==> src/rtl/debounce_pkg.sv <==
// Shared definitions for the debounce_sync block.
//   state_e                : qualification FSM states
//   DEFAULT_SYNC_STAGES    : default synchronizer depth
//   DEFAULT_STABLE_CYCLES  : default number of agreeing samples before q moves
package debounce_pkg;

  localparam int unsigned DEFAULT_SYNC_STAGES   = 2;
  localparam int unsigned DEFAULT_STABLE_CYCLES = 4;

  typedef enum logic [1:0] {
    STABLE_LO = 2'd0,
    WAIT_HI   = 2'd1,
    STABLE_HI = 2'd2,
    WAIT_LO   = 2'd3
  } state_e;

  // True for the two qualification states; busy mirrors this.
  function automatic logic is_wait(input state_e s);
    return (s == WAIT_HI) || (s == WAIT_LO);
  endfunction

endpackage

==> src/rtl/debounce_sync_chain.sv <==
// sync_chain: multi-flop synchronizer for a single asynchronous level.
//   clk   : sampling clock
//   rst   : synchronous active-high reset, clears every stage
//   d_in  : asynchronous input level
//   d_out : synchronized level (last stage of the chain)
module sync_chain #(
  parameter int unsigned STAGES = 2
) (
  input  logic clk,
  input  logic rst,
  input  logic d_in,
  output logic d_out
);

  logic [STAGES-1:0] chain;

  always_ff @(posedge clk) begin
    if (rst) begin
      chain <= '0;
    end else begin
      chain <= {chain[STAGES-2:0], d_in};
    end
  end

  assign d_out = chain[STAGES-1];

endmodule

==> src/rtl/debounce_sync.sv <==
// debounce_sync: synchronizes a raw asynchronous level and only lets q follow
// it after STABLE_CYCLES consecutive agreeing samples.
//   clk  : single clock, all state on the rising edge
//   rst  : synchronous active-high reset
//   d    : raw asynchronous level
//   q    : debounced, synchronized level (registered)
//   rise : one-cycle pulse after q goes 0->1 (registered)
//   fall : one-cycle pulse after q goes 1->0 (registered)
//   busy : high while a candidate level change is being qualified
module debounce_sync
  import debounce_pkg::*;
#(
  parameter int unsigned SYNC_STAGES   = DEFAULT_SYNC_STAGES,
  parameter int unsigned STABLE_CYCLES = DEFAULT_STABLE_CYCLES
) (
  input  logic clk,
  input  logic rst,
  input  logic d,
  output logic q,
  output logic rise,
  output logic fall,
  output logic busy
);

  if (SYNC_STAGES < 2) begin : g_bad_sync_stages
    $error("debounce_sync: SYNC_STAGES must be at least 2");
  end
  if (STABLE_CYCLES < 1) begin : g_bad_stable_cycles
    $error("debounce_sync: STABLE_CYCLES must be at least 1");
  end

  localparam int unsigned CW = $clog2(STABLE_CYCLES + 1);
  // The qualifying edge is the one where count would reach STABLE_CYCLES,
  // i.e. the edge seen while count already holds STABLE_CYCLES-1.
  localparam logic [CW-1:0] CNT_LAST = CW'(STABLE_CYCLES - 1);
  localparam logic [CW-1:0] CNT_ONE  = CW'(1);
  localparam bit            DIRECT   = (STABLE_CYCLES == 1);

  logic          d_s;
  state_e        state;
  logic [CW-1:0] count;

  sync_chain #(
    .STAGES(SYNC_STAGES)
  ) u_sync (
    .clk  (clk),
    .rst  (rst),
    .d_in (d),
    .d_out(d_s)
  );

  // busy is registered alongside the state so it is high exactly while the
  // FSM sits in a WAIT state; pulses default low and are set only on a toggle.
  always_ff @(posedge clk) begin
    if (rst) begin
      state <= STABLE_LO;
      count <= '0;
      q     <= 1'b0;
      rise  <= 1'b0;
      fall  <= 1'b0;
      busy  <= 1'b0;
    end else begin
      rise <= 1'b0;
      fall <= 1'b0;
      case (state)
        STABLE_LO: begin
          if (d_s) begin
            if (DIRECT) begin
              state <= STABLE_HI;
              q     <= 1'b1;
              rise  <= 1'b1;
              busy  <= 1'b0;
            end else begin
              state <= WAIT_HI;
              count <= CNT_ONE;
              busy  <= 1'b1;
            end
          end
        end

        WAIT_HI: begin
          if (d_s) begin
            if (count == CNT_LAST) begin
              state <= STABLE_HI;
              count <= '0;
              q     <= 1'b1;
              rise  <= 1'b1;
              busy  <= 1'b0;
            end else begin
              count <= count + CNT_ONE;
            end
          end else begin
            state <= STABLE_LO;
            count <= '0;
            busy  <= 1'b0;
          end
        end

        STABLE_HI: begin
          if (!d_s) begin
            if (DIRECT) begin
              state <= STABLE_LO;
              q     <= 1'b0;
              fall  <= 1'b1;
              busy  <= 1'b0;
            end else begin
              state <= WAIT_LO;
              count <= CNT_ONE;
              busy  <= 1'b1;
            end
          end
        end

        WAIT_LO: begin
          if (!d_s) begin
            if (count == CNT_LAST) begin
              state <= STABLE_LO;
              count <= '0;
              q     <= 1'b0;
              fall  <= 1'b1;
              busy  <= 1'b0;
            end else begin
              count <= count + CNT_ONE;
            end
          end else begin
            state <= STABLE_HI;
            count <= '0;
            busy  <= 1'b0;
          end
        end

        default: begin
          state <= STABLE_LO;
          count <= '0;
          q     <= 1'b0;
          busy  <= 1'b0;
        end
      endcase
    end
  end

endmodule

==> config.mk <==
export PLATFORM = ihp-sg13g2
export DESIGN_NAME = debounce_sync
export DESIGN_NICKNAME = d
export VERILOG_FILES = /design/src/rtl/debounce_pkg.sv /design/src/rtl/debounce_sync_chain.sv /design/src/rtl/debounce_sync.sv
export SDC_FILE = /design/constraint.sdc
export NUM_CORES = 1
export LEC_CHECK = 0
export ABC_AREA = 0
export ABC_CLOCK_PERIOD_IN_PS = 1290
export BUFFER_PORTS_ARGS = -buffer_cell sg13g2_buf_2
export CAP_MARGIN = 10
export CELL_PAD_IN_SITES_DETAIL_PLACEMENT = 0
export CELL_PAD_IN_SITES_GLOBAL_PLACEMENT = 1
export CORE_AREA = 25 25 88 91
export DETAILED_ROUTE_END_ITERATION = 10
export DIE_AREA = 0 0 113 116
export GPL_ROUTABILITY_DRIVEN = 0
export PLACE_DENSITY_LB_ADDON = 0.08
export SYNTH_ARGS = -nofsm -noshare
export SYNTH_HDL_FRONTEND = slang
export SYNTH_HIERARCHICAL = 1
export SYNTH_SLANG_ARGS = --single-unit
==> constraint.sdc <==
create_clock -name clk -period 1.29 [get_ports clk]
set_input_delay 0.0645 -clock clk [delete_from_list [all_inputs] [get_ports clk]]
set_output_delay 0.0645 -clock clk [all_outputs]
set_load 0.03 [all_outputs]
-- Yosys cells after proc, flatten, opt, wreduce, memory -nomap -nowiden
Index checks and enable logic that the tools add are counted.
W data, S select, Z words.
- register bits: 11
- latch bits: 0
- bits in writable memories: 0
- bits in read-only memories: 0
- input bits: 3
- output and inout port bits: 4
- logic and storage cells: 55
- memories: 0
- add/sub/neg operators: 1
- multiply operators: 0
- div/mod/pow operators: 0
- order comparisons: 0
- equality and inequality tests: 12
- shifts and indexed selects: 0
- muxes and demuxes: 25
- bitwise operators: 3
- reduce and logical (&&, ||, !) cells: 7
- operators by type and width (operator ; count):
    $mux W3 ; 5
    $mux W2 ; 6
    $pmux W3 S4 ; 1
    $mux W1 ; 10
    $ne A2 B2 Y1 const B ; 4
    $pmux W2 S4 ; 1
    $reduce_or A3 Y1 ; 2
    $reduce_and A5 Y1 ; 1
    $eq A2 B2 Y1 const B ; 2
    $ne A2 B1 Y1 const B ; 2
    $pmux W1 S4 ; 1
    $reduce_and A4 Y1 ; 1
    $add A3 B1 Y3 const B ; 1
    $eq A3 B2 Y1 const B ; 1
    $ne A3 B2 Y1 const B ; 1
    $ne A3 B3 Y1 const B ; 1
    $not A1 Y1 ; 3
    $eq A2 B1 Y1 const B ; 1
    $logic_not A2 Y1 ; 1
    $pmux W1 S2 ; 1
    $reduce_and A2 Y1 ; 1
    $reduce_bool A2 Y1 ; 1

-- Longest topological paths before layout
Gate-level depths: netlist (run 1).
- depth in word-level cells: 4
- gate-level depth with buffers: 4
- gate-level depth less buffers: 3

-- By module
The synthesis (run 1) kept the hierarchy.
- modules (own cells, without submodules) (module ; times used ; cells an instance ; area an instance (µm²) ; sequential area each (µm²)):
    debounce_sync ; 1 ; 46 ; 834.6 ; 440.9
    sync_chain ; 1 ; 5 ; 123.4 ; 98.0

-- Least setup slack after synthesis (run 1)
No wires, ideal clock.
- path type: register to register
- start: reg state[0]
- end: reg q
- setup time: 0.121 ns
- arrival time: 0.596 ns
- data required time: 1.169 ns
- path slack: 0.573 ns
- cell stages (with the launch flop): 4
- buffers on the path: 0
- clock period less this slack: 0.717 ns
- cells stage by stage: dfrbpq_1 nor2b_2 a21oi_1 or3_1
- cells in the longest elaborated chain, start to end: 3
- elaborated cells between the ends (all ways): 9
- those cells by class: 6 x eq/ne; 1 x mux; 2 x reduce/logical
- RTL lines (element ; RTL line ; RTL):
    start, declared ; debounce_sync.sv:40 ; state_e state;
    start signal, assigned ; debounce_sync.sv:56 ; state <= STABLE_LO;
    start signal, assigned ; debounce_sync.sv:69 ; state <= STABLE_HI;
    start signal, assigned ; debounce_sync.sv:74 ; state <= WAIT_HI;
    $eq A2 B1 Y1 or $eq A2 B2 Y1 (tied branches) ; debounce_sync.sv:65 ; case (state)
    $ne A2 B1 Y1 (no line), or another cell as far along ; n/a ;
    $reduce_and A5 Y1 (no line) ; n/a ;
    end signal, assigned ; debounce_sync.sv:58 ; q <= 1'b0;
    end signal, assigned ; debounce_sync.sv:70 ; q <= 1'b1;
    end signal, assigned ; debounce_sync.sv:86 ; q <= 1'b1;
    end, declared ; debounce_sync.sv:19 ; output logic q,
Several ways; a longest one is shown, not always the timed one.
A chain may end at the register's enable or synchronous reset.

-- Worst setup path after layout (run 1)
Ends and elaborated chain as after synthesis.

==> results of run 1 <==
[worst paths after layout]
kind / from / to / slack (ns) / depth (start not counted)
max: state[0]$_SDFFE_PP0P_ / q$_SDFFE_PP0P_ / 0.43 / 4
min reg2reg: u_sync/chain[0]$_SDFF_PP0_ / u_sync/chain[1]$_SDFF_PP0_ / 0.27 / 1
max reg2reg: state[0]$_SDFFE_PP0P_ / q$_SDFFE_PP0P_ / 0.43 / 4
min: d / u_sync/chain[0]$_SDFF_PP0_ / 0.04 / 2
[layer usage]
metal,up-vias,GRT usage
Metal4,0,0
Metal1,213,-
Metal3,4,0.02828
Metal5,-,0
Metal2,154,0.04219
[flip-flops by register name (all words and copies together) (netlist names)]
name / cells
busy: 1
count: 3
fall: 1
q: 1
rise: 1
state: 2
u_sync/chain: 2
[cell usage after synthesis]
library cell  number  area, um2
tiehi              2      14.52
buf_2              1      9.072
nand2_2            1      10.89
nand3b_1           1      12.70
nand3_1            3      27.22
xnor2_1            1      14.52
nand2_1            2      14.52
o21ai_1            2      18.14
a21oi_1            5      45.36
dfrbpq_1          11      538.9
nor2_1             1      7.258
or2_1              1      9.072
nor4_2             1      21.77
nor2b_1            2      18.14
and2_1             1      9.072
a221oi_1           2      29.03
nor4_1             1      10.89
nand2b_2           2      29.03
nand2b_1           6      54.43
or3_1              1      12.70
xor2_1             2      29.03
nor3_1             1      9.072
nor2b_2            1      12.70
[logic make-up after synthesis]
group                  synth area share
XOR/XNOR                        0.04545
flip-flops                       0.5625
other                           0.01515
AO/OA/AOI/OAI                   0.09659
AND/OR/NAND/NOR                  0.2708
buffers and inverters          0.009470
[power breakdown]
group | internal, mW | switching, mW | total (mW)
Sequential | 0.475 | 0.00857 | 0.484
Clock | 0.0490 | 0.0755 | 0.125
Combinational | 0.0208 | 0.0272 | 0.0480
[worst register-to-register path, delay by kind of cell, from the launching register on]
| kind | cells | stage delay [ns] |
|---|---|---|
| buffers and inverters | 1 | 0.15 |
| and+or+nand+nor | 2 | 0.32 |
| DFF | 1 | 0.20 |
| AOI/OAI and AO/OA | 1 | 0.08 |
[cell type report]
type                    count  area (um2)  share of cell area
clock buffers               3       27.22             0.02439
flip-flops and latches     11       538.9              0.4829
multi-input cells          37       395.5              0.3545
clock inverters             1       5.443            0.004878
tie cells                  11       79.83             0.07154
repair buffers              8       68.95             0.06179
[through the flow]
step                      instances  total power, mW  utilization  area, um2  setup WS [ns]
after floorplan                  60           0.5261            -       1023         0.5730
after global placement           67           0.5426       0.2701       1083         0.4437
after detailed placement         67           0.5421       0.2701       1083         0.4473
after CTS                        71           0.6689       0.2783       1116         0.4249
after global routing             71           0.6885       0.2783       1116         0.3722
final                            71           0.6564       0.2783       1116         0.4299
==> summary.txt, run 1 <==
CTS
  • CTS Hold Bufs: 0
  • Clk sink count: 11
  • Clk root buf: buf_2
  • Clk Latency, worst-skew pair: about 0.17 ns
  • Clock buffer depth: 2
  • Post_cts resized: 0
  • CTS tree: done
  • Setup Fix Bufs, Post-CTS: 0
  • H-tree levels: 1
  • Clock Pin Slew Worst Setup and Hold Paths: ~0.07 ns
  • CTS Buf Count: 3

STA
  • Pins over their fanout limit: 0
  • Final min period: 0.8601 ns
  • Skew final: 0.002030 ns
  • Rel. slew slack: 0.9232
  • Period utilization: 0.6667
  • TNS Setup: 0 ns
  • Number of max-slew violations in the final report: 0
  • Final Setup Violations: 0
  • Worst hold slack: 0.04111 ns
  • Max Freq: 1.163 GHz
  • RSZ-0062 raised after global routing: no
  • Hold Violations, Final: 0
  • Worst-margin pin slew: 0.1927 ns

Route
  • Pre-antenna DRT Iters: 2
  • DRT antenna net count: 0
  • Top routing layer used: Metal4
  • Final WL: 1.464 mm
  • Metal3 WL: 666 um
  • Vias per inst: 5.225
  • Wire length per cell: about 21 um
  • DRC viols: 0
  • Metal4 wire length: 18 um
  • Iter 0 DRT Violations: 10
  • Routed Metal2 length: 779 um
  • Routed vias: roughly 370

Critical path
  • Crit path arrival time: approximately 0.9 ns
  • Crit path max-delay cell type: dfrbpq_1
  • Crit-path max FO: 8
  • Crit start category: flip-flop
  • Worst path max stage delay: 0.20 ns
  • WP data required: about 1.4 ns
  • Endpoint class of the critical path: flip-flop
  • Critical path class: reg -> reg
  • Crit path buffers/inverters: 1
  • Largest delay share family, worst path: simple AND/OR/NAND/NOR gates
  • Critical path cell sequence: buf_1 > nor2b_2 > a21oi_1 > or3_1

Cells and area
  • Area grow syn2layout: 16.48%
  • Number of fillers in the final layout: 279
  • Most frequent cells in the layout: dfrbpq_1, tiehi, buf_2
  • Number of antenna diodes: 0
  • Nets: 75
  • Ratio of cells with drive above 1 in the final layout: 0.1972

Global route
  • Global route overflow: 0
  • Global-route wire length before repair: 2.246 mm
  • Initial antenna violation count: 0
  • Largest net degree at the start of global routing: 9
  • Vias in the first global route: around 350
  • Gr usage total: 0.01730

Floorplan
  • Die Ht: 116 um
  • Die area: 0.01311 mm2
  • Starting density of the core: 0.2389
  • Tapcells: 0
  • IO Pins: 7
  • Core area: between 0.004 and 0.005 mm2
  • Site Rows: 17
  • Die X: between 100 and 150 um

Power and ir drop
  • Pwr dens: 588.3 mW/mm2
  • Max rail drop VDD: 0.001450 V
  • Lkg Pwr: 182.5 nW

Logic synthesis
  • Post-synth cell types: 23
  • Sequential-to-total area share from yosys stat: 0.5625
  • Syn. warnings: 4
  • Avg Inst Size Synth: around 19 um2
  • Number of synthesized register bits: 11
  • Synthesized area: around 960 um2
  • Gate count of the mapped netlist: slightly above 50

Placement
  • Port Buffers: 6
  • Post-DP HPWL: 1.140 mm

Status
  • Outcome: complete, no violations

Run
  • MaxCap Viol Count: 0

Min path
  • Hold Path Class: in -> reg
Note: power is estimated with default switching activity, not from simulation.
==> run 2: changes to the inputs <==
- ABC_CLOCK_PERIOD_IN_PS: 1290 -> 800
- clock period: 1.29 -> 0.8 ns (I/O delays scaled with it)
==> summary.txt, run 2 (same netlist as run 1, synthesis figures left out) <==
Status
  • Outcome: complete, no violations

CTS
  • Clk Latency, worst-skew pair: 0.18 ns (about the same)
  • Clock Pin Slew Worst Setup and Hold Paths: 0.08 ns (about the same)
  • Clock buffer depth: 2 (unchanged)
  • CTS Buf Count: 3 (unchanged)
  • H-tree levels: 1 (unchanged)
  • Clk sink count: 11 (unchanged)
  • Clk root buf: buf_2
  • CTS tree: done

Global route
  • Gr usage total: 0.01832 (+0.001018)
  • Global-route wire length before repair: 2.491 mm (+11%)
  • Vias in the first global route: 400 (+15%)
  • Initial antenna violation count: 0 (unchanged)
  • Largest net degree at the start of global routing: 8 (-1)
  • Global route overflow: 0 (unchanged)

Critical path
  • Crit start category: flip-flop
  • Crit-path max FO: 5 (-3)
  • Worst reg-to-reg setup slack: 0.04 ns (-0.39 ns)
  • Endpoint class of the critical path: flip-flop
  • Crit path arrival time: 0.83 ns (-0.09 ns)
  • R2R cell count: 3 (-1)
  • FF-to-FF End: busy$_SDFFE_PP0P_
  • Crit path buffers/inverters: 0 (-1)
  • WP data required: 0.87 ns (-0.48 ns)
  • Crit path max-delay cell type: dfrbpq_2
  • Critical path cell sequence: xnor2_1 > a221oi_1 > or2_1
  • Largest delay share family, worst path: flip-flops
  • Reg2reg start: u_sync/chain[1]$_SDFF_PP0_
  • Worst path max stage delay: 0.24 ns (+0.04 ns)
  • Critical path class: reg -> reg

Placement
  • Port Buffers: 6 (unchanged)
  • Post-place instance area: 0.001119 mm2 (+3.3%)
  • Post-DP HPWL: 1.183 mm (+3.8%)
  • Pre-CTS setup slack: 0.03093 ns (-0.4164 ns)

Route
  • Pre-antenna DRT Iters: 4 (+2)
  • Vias per inst: 5.026 (-3.8%)
  • Routed vias: 392 (+5.7%)
  • Routed Metal2 length: 834 um (+7.1%)
  • Final WL: 1.559 mm (+6.5%)
  • Wire length per cell: 19.99 um (-3.1%)
  • Metal4 wire length: 5 um (-72%)
  • DRC viols: 0 (unchanged)
  • DRT antenna net count: 0 (unchanged)
  • Metal3 WL: 718 um (+7.8%)
  • Iter 0 DRT Violations: 7 (-3)

Cells and area
  • Reg with most FFs: count
  • Number of antenna diodes: 0 (unchanged)
  • Max reg flops: 3 (unchanged)
  • Largest regs: count (3), state (2), u_sync/chain (2)
  • Most frequent cells in the layout: tiehi, dfrbpq_1, buf_2
  • Area grow syn2layout: 23.30%
  • Most common cell after layout, fill and taps aside: tiehi
  • Ratio of cells with drive above 1 in the final layout: 0.2179 (+0.02077)
  • Nets: 82 (+9.3%)
  • Post-route cell area: 0.001181 mm2 (+5.9%)
  • Final Util: 0.2946 (+0.01629)

STA
  • Period utilization: 0.9445 (+0.2778)
  • Hold Violations, Final: 0 (unchanged)
  • Pins over their fanout limit: 0 (unchanged)
  • Rel. slew slack: 0.9310 (+0.007848)
  • Max Freq: 1.323 GHz (+14%)
  • RSZ-0062 raised after global routing: yes
  • Number of max-slew violations in the final report: 0 (unchanged)
  • Final min period: 0.7556 ns (-0.1044 ns)
  • Worst-margin pin slew: 0.1730 ns (-0.01968 ns)
  • Final worst slack: 0.04436 ns (-0.3856 ns)
  • TNS Setup: 0 ns (unchanged)
  • Final Setup Violations: 0 (unchanged)
  • Skew final: 0.01439 ns (+0.01236 ns)

Run
  • MaxCap Viol Count: 0 (unchanged)

Floorplan
  • Die Ht: 116 um (unchanged)
  • Tapcells: 0 (unchanged)
  • Die X: 113 um (unchanged)
  • IO Pins: 7 (unchanged)
  • Core area: 0.004010 mm2 (unchanged)
  • Starting density of the core: 0.2389 (unchanged)
  • Die area: 0.01311 mm2 (unchanged)
  • Site Rows: 17 (unchanged)

Min path
  • Hold path start: rst
  • Hold Path Class: in -> reg
  • Hold Path Sink: rise$_SDFF_PP0_
  • Hold Crit Depth: 2 (unchanged)

Power and ir drop
  • Max rail drop VDD: 0.003464 V (+140%)
  • Lkg Pwr: 177.1 nW (-3.0%)
  • Pwr dens: 906.5 mW/mm2 (+54%)
  • Power Total: 1.071 mW (+63%)
run 2: cell types whose count changed in the layout (fill, tap and decap cells not counted), sizes merged:
cell / delta
buf: +6
dlygate4sd3: +1
run 2: how the worst max path moves through the flow:
stage,from,to,cells after the start
after floorplan,state[0]$_SDFFE_PP0P_,q$_SDFFE_PP0P_,3
after global placement,u_sync/chain[1]$_SDFF_PP0_,busy$_SDFFE_PP0P_,3
after detailed placement,u_sync/chain[1]$_SDFF_PP0_,busy$_SDFFE_PP0P_,3
after CTS,u_sync/chain[1]$_SDFF_PP0_,busy$_SDFFE_PP0P_,3
after global routing,u_sync/chain[1]$_SDFF_PP0_,busy$_SDFFE_PP0P_,3
final,u_sync/chain[1]$_SDFF_PP0_,busy$_SDFFE_PP0P_,3
run 2: through the flow:
step | hold slack (ns) | std cells
after floorplan | 0.09278 | 60
after global placement | 0.1971 | 72
after detailed placement | 0.1974 | 72
after CTS | 0.06145 | 77
after global routing | 0.06360 | 78
final | 0.06506 | 78
run 2: where the power goes:
group	switching, mW	internal [mW]	total, mW
logic	0.0473	0.0393	0.0866
clock network	0.126	0.0791	0.205
registers	0.0124	0.767	0.779
run 2: layer usage:
| metal | GRT usage | vias to the layer above | share of wire |
|---|---|---|---|
| Metal4 | 0 | 0 | 0.0032 |
| Metal3 | 0.03331 | 2 | 0.46 |
| Metal5 | 0 | - | 0 |
| Metal1 | - | 226 | - |
| Metal2 | 0.04044 | 164 | 0.53 |
run 2: what timing repair did:
action,4_1_cts,5_1_grt
setup buffers,0,1
setup endpoints to repair,0,4
hold buffers,1,0
gates resized for setup,0,3
hold endpoints to repair,1,0
run 2: area by class of cell:
cell class	count	area [um2]
Clock inverter	1	5.443
Sequential cell	11	542.5
Timing Repair Buffer	15	128.8
Fill cell	289	2829
Tie cell	11	79.83
Multi-Input combinational cell	37	397.4
Clock buffer	3	27.22
==> run 3: changes to the inputs <==
==> constraint.sdc (replaced) <==
create_clock -name clk -period 0.8 [get_ports clk]
set_input_delay 0.16 -clock clk [delete_from_list [all_inputs] [get_ports clk]]
set_output_delay 0.16 -clock clk [all_outputs]
set_load 0.03 [all_outputs]
==> summary.txt, run 3 (same netlist as run 1, synthesis figures left out) <==
Status
  • Outcome: complete, no violations

Route
  • DRC viols: 0 (unchanged)
  • DRT antenna net count: 0 (unchanged)
  • Routed vias: 395 (+0.77%)
  • Iter 0 DRT Violations: 10 (+3)
  • Vias per inst: 5.267 (+4.8%)
  • Wire length per cell: 20.47 um (+2.4%)
  • Final WL: 1.535 mm (-1.5%)
  • Pre-antenna DRT Iters: 3 (-1)

STA
  • Period utilization: 0.9301 (-0.01445)
  • Final Setup Violations: 0 (unchanged)
  • Hold Violations, Final: 0 (unchanged)
  • TNS Setup: 0 ns (unchanged)
  • Rel. slew slack: 0.9296 (-0.001430)
  • Worst hold slack: 0.1400 ns (+0.07497 ns)
  • Skew final: 0.008190 ns (-0.006204 ns)
  • Final worst slack: 0.05592 ns (+0.01156 ns)
  • Final min period: 0.7441 ns (-0.01156 ns)
  • RSZ-0062 raised after global routing: no
  • Pins over their fanout limit: 0 (unchanged)
  • Max Freq: 1.344 GHz (+1.6%)
  • Worst-margin pin slew: 0.1766 ns (+0.003585 ns)
  • Number of max-slew violations in the final report: 0 (unchanged)

Placement
  • Placed insts: 70 (-2.8%)
  • Pre-CTS setup slack: 0.03199 ns (+0.001055 ns)
  • Post-DP HPWL: 1.176 mm (-0.61%)
  • Post-place instance area: 0.001105 mm2 (-1.3%)
  • Port Buffers: 6 (unchanged)

Floorplan
  • IO Pins: 7 (unchanged)
  • Starting density of the core: 0.2389 (unchanged)
  • Site Rows: 17 (unchanged)
  • Die area: 0.01311 mm2 (unchanged)
  • Die X: 113 um (unchanged)
  • Tapcells: 0 (unchanged)
  • Core area: 0.004010 mm2 (unchanged)
  • Die Ht: 116 um (unchanged)

CTS
  • Clk root buf: buf_2
  • CTS tree: done
  • Clock Pin Slew Worst Setup and Hold Paths: 0.07 ns (about the same)
  • CTS Hold Bufs: 0 (-1)
  • H-tree levels: 1 (unchanged)
  • Clk sink count: 11 (unchanged)
  • Clk Latency, worst-skew pair: 0.17 ns (about the same)
  • Clock buffer depth: 2 (unchanged)
  • CTS Buf Count: 3 (unchanged)

Global route
  • Global-route wire length before repair: 2.491 mm (unchanged)
  • Gr usage total: 0.01816 (-0.0001566)
  • Largest net degree at the start of global routing: 8 (unchanged)
  • Initial antenna violation count: 0 (unchanged)
  • Vias in the first global route: 403 (+0.75%)
  • Global route overflow: 0 (unchanged)

Cells and area
  • Number of antenna diodes: 0 (unchanged)
  • Area grow syn2layout: 20.45%
  • Post-route insts no fill: 75 (-3.8%)
  • Post-route cell area: 0.001154 mm2 (-2.3%)
  • Nets: 79 (-3.7%)
  • Ratio of cells with drive above 1 in the final layout: 0.2533 (+0.03538)
  • Largest regs: count (3), state (2), u_sync/chain (2)
  • Final Util: 0.2878 (-0.006787)
  • Most common cell after layout, fill and taps aside: tiehi
  • Max reg flops: 3 (unchanged)
  • Reg with most FFs: count
  • Most frequent cells in the layout: tiehi, buf_2, dfrbpq_1

Critical path
  • Critical path class: reg -> reg
  • WP data required: 0.86 ns (about the same)
  • Crit-path max FO: 4 (-1)
  • Crit path max-delay cell type: dfrbpq_1
  • Critical path cell sequence: nor2b_2 > a21oi_1 > or3_1
  • Crit path arrival time: 0.80 ns (-0.03 ns)
  • Endpoint class of the critical path: flip-flop
  • Worst path max stage delay: 0.22 ns (-0.02 ns)
  • Crit start category: flip-flop

Power and ir drop
  • Sw Share: 0.1696 (-0.003414)
  • Int Power: 882.7 uW (-0.30%)
  • Clock share of power: 0.189 (-0.002)
  • Pwr dens: 921.4 mW/mm2 (+1.6%)
  • Max rail drop VDD: 0.001812 V (-48%)
  • Reg power frac: 0.735 (+0.007)
  • Lkg Pwr: 181.3 nW (+2.4%)
  • Combinational Power Share: 0.076 (-0.005)
  • Power Total: 1.063 mW (-0.70%)
  • Psw: 180.4 uW (-2.7%)

Run
  • MaxCap Viol Count: 0 (unchanged)

Min path
  • Hold Path Class: in -> reg
run 3: power by group through the flow:
stage	registers (mW)	logic [mW]	clock network (mW)
after floorplan	0.807	0.0409	0
after global placement	0.795	0.0823	0
after detailed placement	0.794	0.0814	0
after CTS	0.778	0.0816	0.217
after global routing	0.779	0.0899	0.246
final	0.781	0.0812	0.201
run 3: timing repair:
action                     4_1_cts  5_1_grt
resized for setup                0        5
setup buffers                    0        1
setup endpoints to repair        0        3
run 3: routing by layer:
| layer | part of all wire | global-route usage | routed length (um) | vias to the layer above |
|---|---|---|---|---|
| Metal1 | - | - | - | 220 |
| Metal2 | 0.53 | 0.04290 | 814 | 173 |
| Metal3 | 0.46 | 0.03080 | 706 | 2 |
| Metal4 | 0.0091 | 0 | 14 | 0 |
| Metal5 | 0 | 0 | 0 | - |
run 3: final cells by class:
class,count,area (um2)
clock buffer,3,27.22
clock inverter,1,5.443
multi-input combinational,37,397.4
timing repair buffer,12,97.98
tie,11,79.83
sequential,11,546.1
fill,275,2856
run 3: worst paths after layout:
check / startpoint / end / slack (ns) / cells past startpoint
setup / recovery: state[0]$_SDFFE_PP0P_ / q$_SDFFE_PP0P_ / 0.06 / 3
hold / removal: d / u_sync/chain[0]$_SDFF_PP0_ / 0.14 / 2
setup reg to reg: state[0]$_SDFFE_PP0P_ / q$_SDFFE_PP0P_ / 0.06 / 3
hold reg to reg: u_sync/chain[0]$_SDFF_PP0_ / u_sync/chain[1]$_SDFF_PP0_ / 0.27 / 1
run 3: critical path, delay by kind of cell (launching register included):
| family | cells | cell delay [ns] |
|---|---|---|
| flops | 1 | 0.22 |
| simple gates | 2 | 0.32 |
| compound gates | 1 | 0.09 |
